$ cat config.mk
export PLATFORM = asap7
export DESIGN_NAME = issue_unit
export DESIGN_NICKNAME = d
export VERILOG_FILES = /design/src/rtl/issue_unit.sv
export SDC_FILE = /design/constraint.sdc
export NUM_CORES = 1
export LEC_CHECK = 0
export BUFFER_PORTS_ARGS = -buffer_cell BUFx3_ASAP7_75t_R
export CAP_MARGIN = 10
export CELL_PAD_IN_SITES_DETAIL_PLACEMENT = 1
export CELL_PAD_IN_SITES_GLOBAL_PLACEMENT = 1
export CORE_UTILIZATION = 51
export CORNER = TC
export CTS_BUF_LIST = BUFx16f_ASAP7_75t_R
export DETAILED_ROUTE_END_ITERATION = 8
export HOLD_SLACK_MARGIN = 6.0
export PLACE_DENSITY_LB_ADDON = 0.1
export SLEW_MARGIN = 20
export SYNTH_ARGS = -nofsm -noshare
export SYNTH_HDL_FRONTEND = slang
export SYNTH_SLANG_ARGS = --single-unit
$ cat constraint.sdc
# times in ps, capacitances in fF
create_clock -name CLK -period 630 [get_ports CLK]
set_input_delay 63 -clock CLK [delete_from_list [all_inputs] [get_ports CLK]]
set_output_delay 63 -clock CLK [all_outputs]
set_load 0.5 [all_outputs]
$ cat src/rtl/issue_unit.sv
// Tomasulo issue stage: pops the instruction queue, allocates a station, renames via an 8-entry RAT.
// Optional ISSUE_STATS_EN adds saturating stall/issue counters.
module issue_unit #(
  parameter int N_ADD = 3,
  parameter int N_MUL = 2,
  parameter int N_LD  = 2
) (
  input  logic             CLK,
  input  logic             CLR,
  input  logic             vazio,
  output logic             rtr,
  input  logic [15:0]      instrIn,
  input  logic [N_ADD-1:0] addFree,
  input  logic [N_MUL-1:0] mulFree,
  input  logic [N_LD-1:0]  ldFree,
  input  logic             cdbValid,
  input  logic [3:0]       cdbTag,
  output logic             issueValid,
  output logic [2:0]       issueOp,
  output logic [3:0]       issueTag,
  output logic [2:0]       issueRd,
  output logic [2:0]       issueRs,
  output logic [2:0]       issueRt,
  output logic             qjBusy,
  output logic             qkBusy,
  output logic [3:0]       qjTag,
  output logic [3:0]       qkTag
`ifdef ISSUE_STATS_EN
  ,
  output logic [15:0]      stallCnt,
  output logic [15:0]      issueCnt
`endif
);

  localparam logic [1:0] IDLE = 2'd0;
  localparam logic [1:0] POP  = 2'd1;
  localparam logic [1:0] HOLD = 2'd2;

  logic [1:0]  state;
  logic [11:0] ir;
  logic [7:0]  rat_busy;
  logic [3:0]  rat_tag [8];

  logic [2:0] op, rd, rs, rt;
  logic       is_nop, fire, stall, writes_rd;
  logic [3:0] free_vec;
  logic [1:0] cls, idx;
  logic       any_free, found;
  logic       j_busy, k_busy;
  logic [3:0] j_tag, k_tag, new_tag;

  logic [2:0] held_op, held_rd, held_rs, held_rt;
  logic [3:0] held_tag, held_qj_tag, held_qk_tag;
  logic       held_qj_busy, held_qk_busy;

  // Low nibble of the instruction word carries no information.
  logic unused_low;
  assign unused_low = ^instrIn[3:0];

  assign op = ir[11:9];
  assign rd = ir[8:6];
  assign rs = ir[5:3];
  assign rt = ir[2:0];

  always_comb begin
    logic [3:0] add_pad, mul_pad, ld_pad;
    add_pad = '0;
    mul_pad = '0;
    ld_pad  = '0;
    add_pad[N_ADD-1:0] = addFree;
    mul_pad[N_MUL-1:0] = mulFree;
    ld_pad[N_LD-1:0]   = ldFree;
    is_nop = op[2] & op[1];
    case (op[2:1])
      2'b00:   begin cls = 2'b01; free_vec = add_pad; end
      2'b01:   begin cls = 2'b10; free_vec = mul_pad; end
      2'b10:   begin cls = 2'b11; free_vec = ld_pad;  end
      default: begin cls = 2'b00; free_vec = '0;      end
    endcase
    idx   = '0;
    found = 1'b0;
    for (int unsigned i = 0; i < 4; i++) begin
      if (free_vec[i] && !found) begin
        idx   = i[1:0];
        found = 1'b1;
      end
    end
    any_free  = |free_vec;
    new_tag   = {cls, idx};
    fire      = (state == HOLD) && !CLR && !is_nop && any_free;
    stall     = (state == HOLD) && !CLR && !is_nop && !any_free;
    writes_rd = (op != 3'b101);
  end

  // Source lookup reads the pre-update RAT; a matching CDB broadcast resolves the operand now.
  always_comb begin
    j_busy = rat_busy[rs] && !(cdbValid && rat_tag[rs] == cdbTag);
    j_tag  = j_busy ? rat_tag[rs] : '0;
    k_busy = rat_busy[rt] && !(cdbValid && rat_tag[rt] == cdbTag) && (op != 3'b100);
    k_tag  = k_busy ? rat_tag[rt] : '0;
  end

  assign rtr        = (state == IDLE) && !vazio && !CLR;
  assign issueValid = fire;
  assign issueOp    = fire ? op      : held_op;
  assign issueTag   = fire ? new_tag : held_tag;
  assign issueRd    = fire ? rd      : held_rd;
  assign issueRs    = fire ? rs      : held_rs;
  assign issueRt    = fire ? rt      : held_rt;
  assign qjBusy     = fire ? j_busy  : held_qj_busy;
  assign qkBusy     = fire ? k_busy  : held_qk_busy;
  assign qjTag      = fire ? j_tag   : held_qj_tag;
  assign qkTag      = fire ? k_tag   : held_qk_tag;

  always_ff @(posedge CLK) begin
    if (CLR) begin
      state <= IDLE;
      ir    <= '0;
    end else begin
      case (state)
        IDLE:    if (!vazio) state <= POP;
        POP: begin
          ir    <= instrIn[15:4];
          state <= HOLD;
        end
        HOLD:    if (is_nop || any_free) state <= IDLE;
        default: state <= IDLE;
      endcase
    end
  end

  always_ff @(posedge CLK) begin
    if (CLR) begin
      held_op      <= '0;
      held_tag     <= '0;
      held_rd      <= '0;
      held_rs      <= '0;
      held_rt      <= '0;
      held_qj_busy <= 1'b0;
      held_qk_busy <= 1'b0;
      held_qj_tag  <= '0;
      held_qk_tag  <= '0;
    end else if (fire) begin
      held_op      <= op;
      held_tag     <= new_tag;
      held_rd      <= rd;
      held_rs      <= rs;
      held_rt      <= rt;
      held_qj_busy <= j_busy;
      held_qk_busy <= k_busy;
      held_qj_tag  <= j_tag;
      held_qk_tag  <= k_tag;
    end
  end

  // Issue write is applied after the CDB clear so it wins on the same entry.
  always_ff @(posedge CLK) begin
    if (CLR) begin
      rat_busy <= '0;
      for (int unsigned i = 0; i < 8; i++) rat_tag[i] <= '0;
    end else begin
      for (int unsigned i = 0; i < 8; i++) begin
        if (cdbValid && rat_busy[i] && rat_tag[i] == cdbTag) begin
          rat_busy[i] <= 1'b0;
          rat_tag[i]  <= '0;
        end
        if (fire && writes_rd && rd == i[2:0]) begin
          rat_busy[i] <= 1'b1;
          rat_tag[i]  <= new_tag;
        end
      end
    end
  end

`ifdef ISSUE_STATS_EN
  always_ff @(posedge CLK) begin
    if (CLR) begin
      stallCnt <= '0;
      issueCnt <= '0;
    end else begin
      if (stall && stallCnt != '1) stallCnt <= stallCnt + 16'd1;
      if (fire && issueCnt != '1)  issueCnt <= issueCnt + 16'd1;
    end
  end
`endif

endmodule

==> summary.md, run 1 <==
| Metric | Value |
|---|---|
| Seq/Total Area, Yosys | 35.3% |
| Worst Clk Skew | 3.63 ps |
| Die Width | 13.8 um |
| Die Area | 191 sq um |
| Port Buffers | 54 |
| Core area | 137 sq um |
| R2R cell count | 7 |
| GP Congestion | 0.545 |
| Worst setup EP type | output port |
| Pwr/cell area | 5150 nW/um^2 |
| Tcrit/Tclk final | 87.4% |
| DRT Pass-1 Iters | 4 |
| Top cell type's share of synthesized area | 35.3% |
| M4 wire length | between 150 and 200 um |
| Slew Viols, Final | 0 |
| I/O pin total | 59 |
| Vias in the first global route | roughly 5100 |
| # fillers | 989 |
| Peak fanout along the critical path | 22 |
| CTS H-tree lvls | 3 |
| Worst path most repeated cell | BUFx3 |
| Leak Pwr | 77.3 nW |
| Hold buffers post-CTS | 0 |
| DP Wirelength | roughly 1300 um |
| Critical path depth in cells | 8 |
| Core Rows | 43 |
| Worst-Skew Late Latency | ~48 ps |
| Avg Cell Area, Syn | 0.127 sq um |
| Setup TNS | 0 ps |
| Final ANT Viol Nets | 0 |
| Initial core utilization | ~52% |
| Total Routed Length | 1780 um |
| First-pass GRT wire length | 2690 um |
| Gr usage total | 11.3% |
| Wirelength per Cell | 2.59 um |
| Starting DRT DRC Count | 110 |
| CP peak stage delay | 132 ps |
| RSZ-0062 raised after global routing | false |
| WL M3 | 896 um |
| Hold violation count in the final report | 0 |
| Placed cell areas | 75.8 sq um |
| Fmax achieved | 1820 MHz |
| CP max-delay cell | DFFHQNx1 |
| Setup violators final | 0 |
| CTS tree | done |
| Root Driver | BUFx16f |
| Clock sinks | 86 |
| Share of layout cells above drive strength 1 | 35.9% |
| Final net count | 628 |
| Worst Path Required | 567 ps |
| Vias/cell | 8.02 |
| Cell variety after synth | 35 |
| End of the critical path | qkTag[3] |
| Congestion Overflow GR | 0 |
| Top cells by area, synth | DFFHQNx1 35%, OA211x2 8.0%, NAND2x1 6.6%, AO21x1 6.1%, XNOR2x2 4.5% |
| Setup CP Type | reg -> out |
| Slew headroom | between 30% and 40% |
| Final antenna diode count | 0 |
| Outcome | finished clean |
| DRC viols | 0 |
| R2R Path End | held_qk_tag[0] |
| Via count | around 5500 |
| Register bit count reported by yosys | 86 |
| Max Cap Violations | 0 |
| Worst path cell trace | BUFx3 > NAND2x1 > OA211x2 > OR4x1 > XNOR2x2 > OR5x1 > AO32x1 > BUFx3 |
| Die height | 13.8 um |
| Hold Path Class | in -> reg |
| WP buf/inv | 2 |
| Ys Warns | 1 |
| CP top delay family | flip-flops |
| Worst-path clk slew | about 12 ps |
| Post-CTS Setup Bufs | 0 |
| Reg2reg setup slack | 191 ps |
| Post-CTS resize count | 0 |
| Syn Std Cell Area | ~71 sq um |
| Hold depth | 2 |
| Post-Syn Instances | 559 |
| Mapped Nets | 590 |
| Maximum vdd drop | 2.36 mV |
| M2 wire length | between 600 and 700 um |
| Tightest Pin Transition | a little under 200 ps |
| Design area | 79.2 sq um |
| Syn-to-layout area delta | 11.4% |
| WP data arrival | approximately 500 ps |
| Pin count of the biggest net entering global routing | 52 |
| Max clock buf depth | 2 |
| Tmin final | roughly 550 ps |
| Num CTS Buffers | 9 |
| Area leader, netlist | DFFHQNx1 |
| Critical Path Source Type | flop |
-- state kept, by name (all words and copies together) (netlist names), 2 cells and up, named ones only --
name,count
held_rd,3
held_qj_tag,4
held_qk_tag,4
rat_tag,32
held_rs,3
ir,12
state,2
held_rt,3
held_op,3
rat_busy,8
held_tag,4
-- cells by family after synthesis --
group	share of synthesized area, %
XOR/XNOR	7.21
AO/OA/AOI/OAI	25.9
flip-flops	35.3
AND/OR/NAND/NOR	23.2
buffers and inverters	8.42
-- layer usage --
metal / GRT usage, % / vias up / part of all wire (%)
M1: - / 2054 / -
M7: 0 / - / 0
M4: 3.07 / 44 / 8.5
M6: 0 / 0 / 0
M3: 23.1 / 352 / 50
M2: 25.7 / 3066 / 39
M5: 2.90 / 0 / 2.3
-- through the flow --
stage                     power (W)  utilization [%]  instances  worst slack (ps)  hold WS [ps]
final                      0.000408             58.0        688              79.3          34.7
after global placement     0.000239             55.5        672               140          52.1
after floorplan            0.000228                -        559               250          50.6
after CTS                  0.000408             58.0        688              81.2          32.3
after global routing       0.000416             58.0        688              69.2          34.3
after detailed placement   0.000240             55.5        672               134          52.5
-- how the worst min path moves through the flow --
stage               slack, ps     endpoint         from
floorplan                  51  rat_busy[2]  rat_busy[2]
global placement           52  rat_busy[3]  rat_busy[3]
detailed placement         53  rat_busy[3]  rat_busy[3]
CTS                        32     state[1]          CLR
global route               34     state[1]          CLR
finish                     35     state[1]          CLR
-- power by group --
part / internal (W) / switching (W)
combinational: 0.0000295 / 0.0000304
clock: 0.000102 / 0.0000695
sequential: 0.000170 / 0.00000673
total: 0.000301 / 0.000107
-- placed cells by master, fill, tap and decap left out, drive strengths merged --
master,n
AO31,1
AND5,4
AO21,50
NAND2,54
AOI21,3
NOR3,3
INV,74
OAI21,19
OA21,17
BUF,68
XNOR2,20
XOR2,12
OR4,6
AOI211,1
OR3,24
AOI22,4
AO22,3
AO32,11
AO33,7
OA222,1
AND4,9
AND3,22
NOR2,14
AO221,1
OR5,11
OA211,49
DFFHQN,86
AND2,28
-- Yosys cell counts, drive strengths merged --
| cell | instances |
|---|---|
| OAI21 | 19 |
| OA222 | 1 |
| AND3 | 22 |
| OA211 | 49 |
| OA21 | 17 |
| NAND2 | 54 |
| XOR2 | 12 |
| NOR2 | 14 |
| AO32 | 11 |
| AND2 | 28 |
| AND5 | 4 |
| AOI21 | 3 |
| AO33 | 7 |
| AO21 | 50 |
| AOI22 | 4 |
| NOR3 | 3 |
| BUF | 32 |
| XNOR2 | 20 |
| DFFHQN | 86 |
| AO31 | 1 |
| AO22 | 3 |
| AO221 | 1 |
| OR5 | 11 |
| INV | 67 |
| AOI211 | 1 |
| AND4 | 9 |
| OR3 | 24 |
| OR4 | 6 |
-- layout make-up --
cell class                 instances  area (sq um)  share of cell area (%)
clock buffer                       9          2.89                    3.64
clock inverter                     7         0.496                   0.626
inverter                          67          3.02                    3.81
multi-input combinational        374          40.1                    50.6
sequential                        86          25.1                    31.7
tap                               86          2.51                    3.17
timing repair buffer              59          5.16                    6.52
(Power assumes the default switching activity.)
==> run 2: changes to the inputs <==
--- a/config.mk
+++ b/config.mk
@@ -13,8 +13,8 @@
 export CORNER = TC
 export CTS_BUF_LIST = BUFx16f_ASAP7_75t_R
 export DETAILED_ROUTE_END_ITERATION = 8
-export HOLD_SLACK_MARGIN = 6.0
-export PLACE_DENSITY_LB_ADDON = 0.1
+export HOLD_SLACK_MARGIN = 8.0
+export PLACE_DENSITY = 0.95
 export SLEW_MARGIN = 20
 export SYNTH_ARGS = -nofsm -noshare
 export SYNTH_HDL_FRONTEND = slang
==> summary.md, run 2 (synthesized netlist as in run 1, its figures left out) <==
| Metric | Value |
|---|---|
| Congestion Overflow GR | 0 (unchanged) |
| Outcome | finished clean (unchanged) |
| Peak fanout along the critical path | 13 (was 22) |
| CTS tree | done (unchanged) |
| Final net count | 627 (was 628) |
| RSZ-0062 raised after global routing | false (unchanged) |
| Post-CTS Setup Bufs | 0 (unchanged) |
| CTS H-tree lvls | 3 (unchanged) |
| Tcrit/Tclk final | 85.3% (was 87.4%) |
| Maximum vdd drop | 1.99 mV (was 2.36 mV) |
| Port Buffers | 54 (unchanged) |
| Worst Clk Skew | 4.66 ps (was 3.63 ps) |
| Setup TNS | 0 ps (unchanged) |
| Non-Filler Instances | 687 (was 688) |
| Slew headroom | 48.2% (was 39.0%) |
| Gr usage total | 11.5% (was 11.3%) |
| Largest registers | rat_tag (32), ir (12), rat_busy (8) (unchanged) |
| Critical Path Source Type | flop (unchanged) |
| WP buf/inv | 3 (was 2) |
| Setup violators final | 0 (unchanged) |
| Die height | 13.8 um (unchanged) |
| Syn-to-layout area delta | 11.6% (was 11.4%) |
| Tmin final | 538 ps (was 551 ps) |
| Leak Pwr | 77.6 nW (was 77.3 nW) |
| Post-CTS resize count | 0 (unchanged) |
| First-pass GRT wire length | 2750 um (was 2690 um) |
| Worst Path Required | 567 ps (about the same) |
| Share of layout cells above drive strength 1 | 35.9% (about the same) |
| Hold violation count in the final report | 0 (unchanged) |
| Core Rows | 43 (unchanged) |
| Via count | 5480 (was 5516) |
| Max clock buf depth | 2 (unchanged) |
| DRC viols | 0 (unchanged) |
| Vias/cell | 7.98 (was 8.02) |
| Core area | 137 sq um (unchanged) |
| Most flop-heavy register | rat_tag (unchanged) |
| Worst path cell trace | INVx2 > AND2x2 > AOI22x1 > AO31x2 > INVx1 > AND4x1 > AO32x1 > BUFx3 (was BUFx3 > NAND2x1 > OA211x2 > OR4x1 > XNOR2x2 > OR5x1 > AO32x1 > BUFx3) |
| Worst-Skew Late Latency | 49 ps (was 48 ps) |
| Total Routed Length | 1780 um (about the same) |
| Worst-path clk slew | 13 ps (was 12 ps) |
| WL M3 | 949 um (was 896 um) |
| CP peak stage delay | 99 ps (was 132 ps) |
| Hold Path Class | in -> reg (unchanged) |
| Pin count of the biggest net entering global routing | 52 (unchanged) |
| Most frequent cells in the layout | 86 x DFFHQNx1, 62 x INVx1, 58 x BUFx3 (was 86 x DFFHQNx1, 63 x INVx1, 59 x BUFx3) |
| Max FFs per register | 32 (unchanged) |
| Vias in the first global route | 5273 (was 5081) |
| Die Area | 191 sq um (unchanged) |
| Dpl cells | 671 (was 672) |
| Worst setup EP type | output port (unchanged) |
| Max Cap Violations | 0 (unchanged) |
| Tightest Pin Transition | 166 ps (was 195 ps) |
| CP top delay family | buffers and inverters (was flip-flops) |
| GP Congestion | 0.572 (was 0.545) |
| Final antenna diode count | 0 (unchanged) |
| Initial core utilization | 52.0% (unchanged) |
| Wirelength per Cell | 2.59 um (about the same) |
| DP Wirelength | 1290 um (was 1330 um) |
| Num CTS Buffers | 9 (unchanged) |
| Starting DRT DRC Count | 191 (was 110) |
| I/O pin total | 59 (unchanged) |
| CP max-delay cell | DFFHQNx1 (unchanged) |
| M2 wire length | 624 um (was 690 um) |
| Setup CP Type | reg -> out (unchanged) |
| WP data arrival | 475 ps (was 488 ps) |
| M4 wire length | 153 um (was 152 um) |
| Clock sinks | 86 (unchanged) |
| Hold buffers post-CTS | 0 (unchanged) |
| Pwr/cell area | 5280 nW/um^2 (was 5150 nW/um^2) |
| DRT Pass-1 Iters | 4 (unchanged) |
| Fmax achieved | 1860 MHz (was 1820 MHz) |
| Die Width | 13.8 um (unchanged) |
| Root Driver | BUFx16f (unchanged) |
| Final ANT Viol Nets | 0 (unchanged) |
| Slew Viols, Final | 0 (unchanged) |
| Commonest non-fill, non-tap cell in the layout | DFFHQNx1 (unchanged) |
run 2: cell count changes in the layout (fill, tap and decap cells not counted):
cell and change:
BUFx16f +1, BUFx3 -1, INVx1 -1, INVx2 +2, INVx3 -3, INVx5 +2, INVx6 -1
run 2: metrics by stage:
step / power (W) / worst slack [ps] / util (%) / hold slack (ps) / instance area (sq um)
2_1_floorplan: 0.000228 / 250 / - / 50.6 / 71.1
3_3_place_gp: 0.000237 / 158 / 55.4 / 51.7 / 75.7
3_5_place_dp: 0.000239 / 152 / 55.4 / 53.6 / 75.7
4_1_cts: 0.000419 / 96.9 / 58.1 / 31.4 / 79.4
5_1_grt: 0.000427 / 78.4 / 58.1 / 31.4 / 79.4
6_report: 0.000419 / 92.5 / 58.1 / 32.9 / 79.4
run 2: path summary, 6_finish.rpt:
path / from / endpoint / slack [ps] / depth (start not counted)
hold / removal: CLR / state[1] / 33 / 2
hold reg to reg: rat_busy[2] / rat_busy[2] / 53 / 1
setup reg to reg: ir[10] / rat_tag[7][1] / 178 / 8
setup / recovery: ir[10] / qkTag[2] / 92 / 8
run 2: layout make-up:
| class | instances | area [sq um] |
|---|---|---|
| timing repair buffer | 58 | 5.07 |
| clock inverter | 6 | 0.437 |
| sequential | 86 | 25.1 |
| clock buffer | 10 | 3.21 |
| tap | 86 | 2.51 |
| multi-input combinational | 374 | 40.1 |
| fill | 1006 | 57.3 |
| inverter | 67 | 3.02 |
run 2: report_power, final:
part           total [W]  internal [W]  switching (W)
Clock           0.000184      0.000112      0.0000714
Combinational  0.0000589     0.0000292      0.0000296
Sequential      0.000177      0.000169     0.00000724
run 2: layer usage:
metal  GRT usage (%)  up-vias  share of wire [%]
M1                 -     2052                  -
M2              24.0     3022                 35
M3              25.6      354                 53
M4              2.12       52                8.6
M5              3.66        0                2.9
M6                 0        0                  0
M7                 0        -                  0
==> run 3: changes to the inputs <==
--- a/config.mk
+++ b/config.mk
@@ -9,6 +9,7 @@
 export CAP_MARGIN = 10
 export CELL_PAD_IN_SITES_DETAIL_PLACEMENT = 1
 export CELL_PAD_IN_SITES_GLOBAL_PLACEMENT = 1
+export CORE_ASPECT_RATIO = 1.25
 export CORE_UTILIZATION = 51
 export CORNER = TC
 export CTS_BUF_LIST = BUFx16f_ASAP7_75t_R
==> summary.md, run 3 (synthesized netlist as in run 1, its figures left out) <==
| Metric | Value |
|---|---|
| Wirelength per Cell | 2.65 um (was 2.59 um) |
| Worst-Skew Late Latency | 48 ps (was 49 ps) |
| R2R cell count | 8 (unchanged) |
| Via count | 5570 (was 5480) |
| Num CTS Buffers | 9 (unchanged) |
| Total Routed Length | 1850 um (was 1780 um) |
| Core area | 136 sq um (was 137 sq um) |
| Worst Clk Skew | 4.24 ps (was 4.66 ps) |
| GP Congestion | 0.554 (was 0.572) |
| Outcome | finished clean (unchanged) |
| Fmax achieved | 1860 MHz (about the same) |
| Syn-to-layout area delta | 11.9% (was 11.6%) |
| # fillers | 962 (was 1006) |
| WP data arrival | 476 ps (was 475 ps) |
| Slew headroom | 47.9% (was 48.2%) |
| Hold depth | 2 (unchanged) |
| Worst-path clk slew | 12 ps (was 13 ps) |
| Peak fanout along the critical path | 13 (unchanged) |
| Core Rows | 48 (was 43) |
| DP Wirelength | 1340 um (was 1290 um) |
| Initial core utilization | 52.1% (was 52.0%) |
| Hold buffers post-CTS | 0 (unchanged) |
| Share of layout cells above drive strength 1 | 35.8% (was 35.9%) |
| Pin count of the biggest net entering global routing | 52 (unchanged) |
| First-pass GRT wire length | 2830 um (was 2750 um) |
| Pre-CTS setup slack | 150 ps (was 152 ps) |
| Die height | 15.2 um (was 13.8 um) |
| Maximum vdd drop | 2.18 mV (was 1.99 mV) |
| Max Cap Violations | 0 (unchanged) |
| Total power | 0.000419 W (about the same) |
| Final ANT Viol Nets | 0 (unchanged) |
| Die Area | 191 sq um (about the same) |
| Pwr/cell area | 5260 nW/um^2 (was 5280 nW/um^2) |
| Critical Path Source Type | flop (unchanged) |
| CP peak stage delay | 99 ps (about the same) |
| Largest registers | rat_tag (32), ir (12), rat_busy (8) (unchanged) |
| Post-route setup slack | 91.4 ps (was 92.5 ps) |
| Placed cell areas | 76.0 sq um (was 75.7 sq um) |
| Worst setup EP type | output port (unchanged) |
| Most frequent cells in the layout | 86 x DFFHQNx1, 62 x INVx1, 58 x BUFx3 (unchanged) |
| Root Driver | BUFx16f (unchanged) |
| Worst path cell trace | INVx2 > AND2x2 > AOI22x1 > AO31x2 > INVx1 > AND4x1 > AO32x1 > BUFx3 (unchanged) |
| Final Util | 58.4% (was 58.1%) |
| Max FFs per register | 32 (unchanged) |
| Post-CTS resize count | 0 (unchanged) |
| Post-CTS Setup Bufs | 0 (unchanged) |
| Leak Pwr | 77.6 nW (about the same) |
| Max clock buf depth | 2 (unchanged) |
| Design area | 79.6 sq um (was 79.4 sq um) |
| DRC viols | 0 (unchanged) |
| Final net count | 627 (unchanged) |
| Setup TNS | 0 ps (unchanged) |
| Gr usage total | 11.7% (was 11.5%) |
| Setup violators final | 0 (unchanged) |
| CP max-delay cell | DFFHQNx1 (unchanged) |
| Slew Viols, Final | 0 (unchanged) |
| Clock sinks | 86 (unchanged) |
| DRT Pass-1 Iters | 4 (unchanged) |
| Congestion Overflow GR | 0 (unchanged) |
| Worst Path Required | 567 ps (about the same) |
| CTS tree | done (unchanged) |
| Hold Path Class | in -> reg (unchanged) |
| Tcrit/Tclk final | 85.5% (was 85.3%) |
| Vias/cell | 8.00 (was 7.98) |
| Starting DRT DRC Count | 140 (was 191) |
| Commonest non-fill, non-tap cell in the layout | DFFHQNx1 (unchanged) |
| Vias in the first global route | 5452 (was 5273) |
| RSZ-0062 raised after global routing | false (unchanged) |
| Tmin final | 539 ps (was 538 ps) |
| Tightest Pin Transition | 167 ps (was 166 ps) |
| I/O pin total | 59 (unchanged) |
| Die Width | 12.6 um (was 13.8 um) |
| Setup CP Type | reg -> out (unchanged) |
| Final antenna diode count | 0 (unchanged) |
| Most flop-heavy register | rat_tag (unchanged) |
| Hold violation count in the final report | 0 (unchanged) |
| Port Buffers | 54 (unchanged) |
| CTS H-tree lvls | 3 (unchanged) |
## run 3: changes by cell type in the layout (fill, tap and decap cells not counted)
cell and change:
INVx5 -2, INVx6 +1, INVx3 +3, INVx2 -3
## run 3: path summary, 6_finish.rpt
path	start	endpoint	slack (ps)
max	ir[10]	qkTag[2]	91
min reg2reg	rat_busy[2]	rat_busy[2]	53
min	CLR	state[1]	35
max reg2reg	ir[10]	rat_tag[7][0]	180
## run 3: critical path: cells and delay by family, from the launching register on
family | cells | cell delay [ps]
AOI/OAI and AO/OA | 3 | 88
buffers and inverters | 3 | 123
DFF | 1 | 99
and+or+nand+nor | 2 | 109
## run 3: per-stage QoR
step / hold slack [ps] / instances
6_report: 34.7 / 696
5_1_grt: 34.1 / 696
4_1_cts: 35.0 / 696
3_5_place_dp: 52.4 / 681
3_3_place_gp: 51.9 / 681
2_1_floorplan: 50.6 / 559
## run 3: layout make-up
type                            count  area (sq um)  share of cell area, %
Multi-Input combinational cell    374          40.1                   50.3
Clock buffer                       10          3.21                   4.03
Clock inverter                      5         0.394                  0.494
Timing Repair Buffer               58          5.07                   6.37
Tap cell                           96          2.80                   3.52
Sequential cell                    86          25.1                   31.5
Inverter                           67          3.02                   3.79
## run 3: per-layer routing
metal / vias up / wire length, um / track usage, %
M7: - / 0 / 0
M3: 340 / 1010 / 27.5
M4: 53 / 160 / 2.90
M6: 0 / 0 / 0
M5: 0 / 66 / 3.52
M2: 3126 / 606 / 22.3
M1: 2051 / - / -
## run 3: power breakdown
| part | internal (W) | switching (W) | total [W] |
|---|---|---|---|
| Sequential | 0.000170 | 0.00000691 | 0.000176 |
| Combinational | 0.0000292 | 0.0000307 | 0.0000600 |
| Clock | 0.000112 | 0.0000701 | 0.000182 |
| Total | 0.000311 | 0.000108 | 0.000419 |
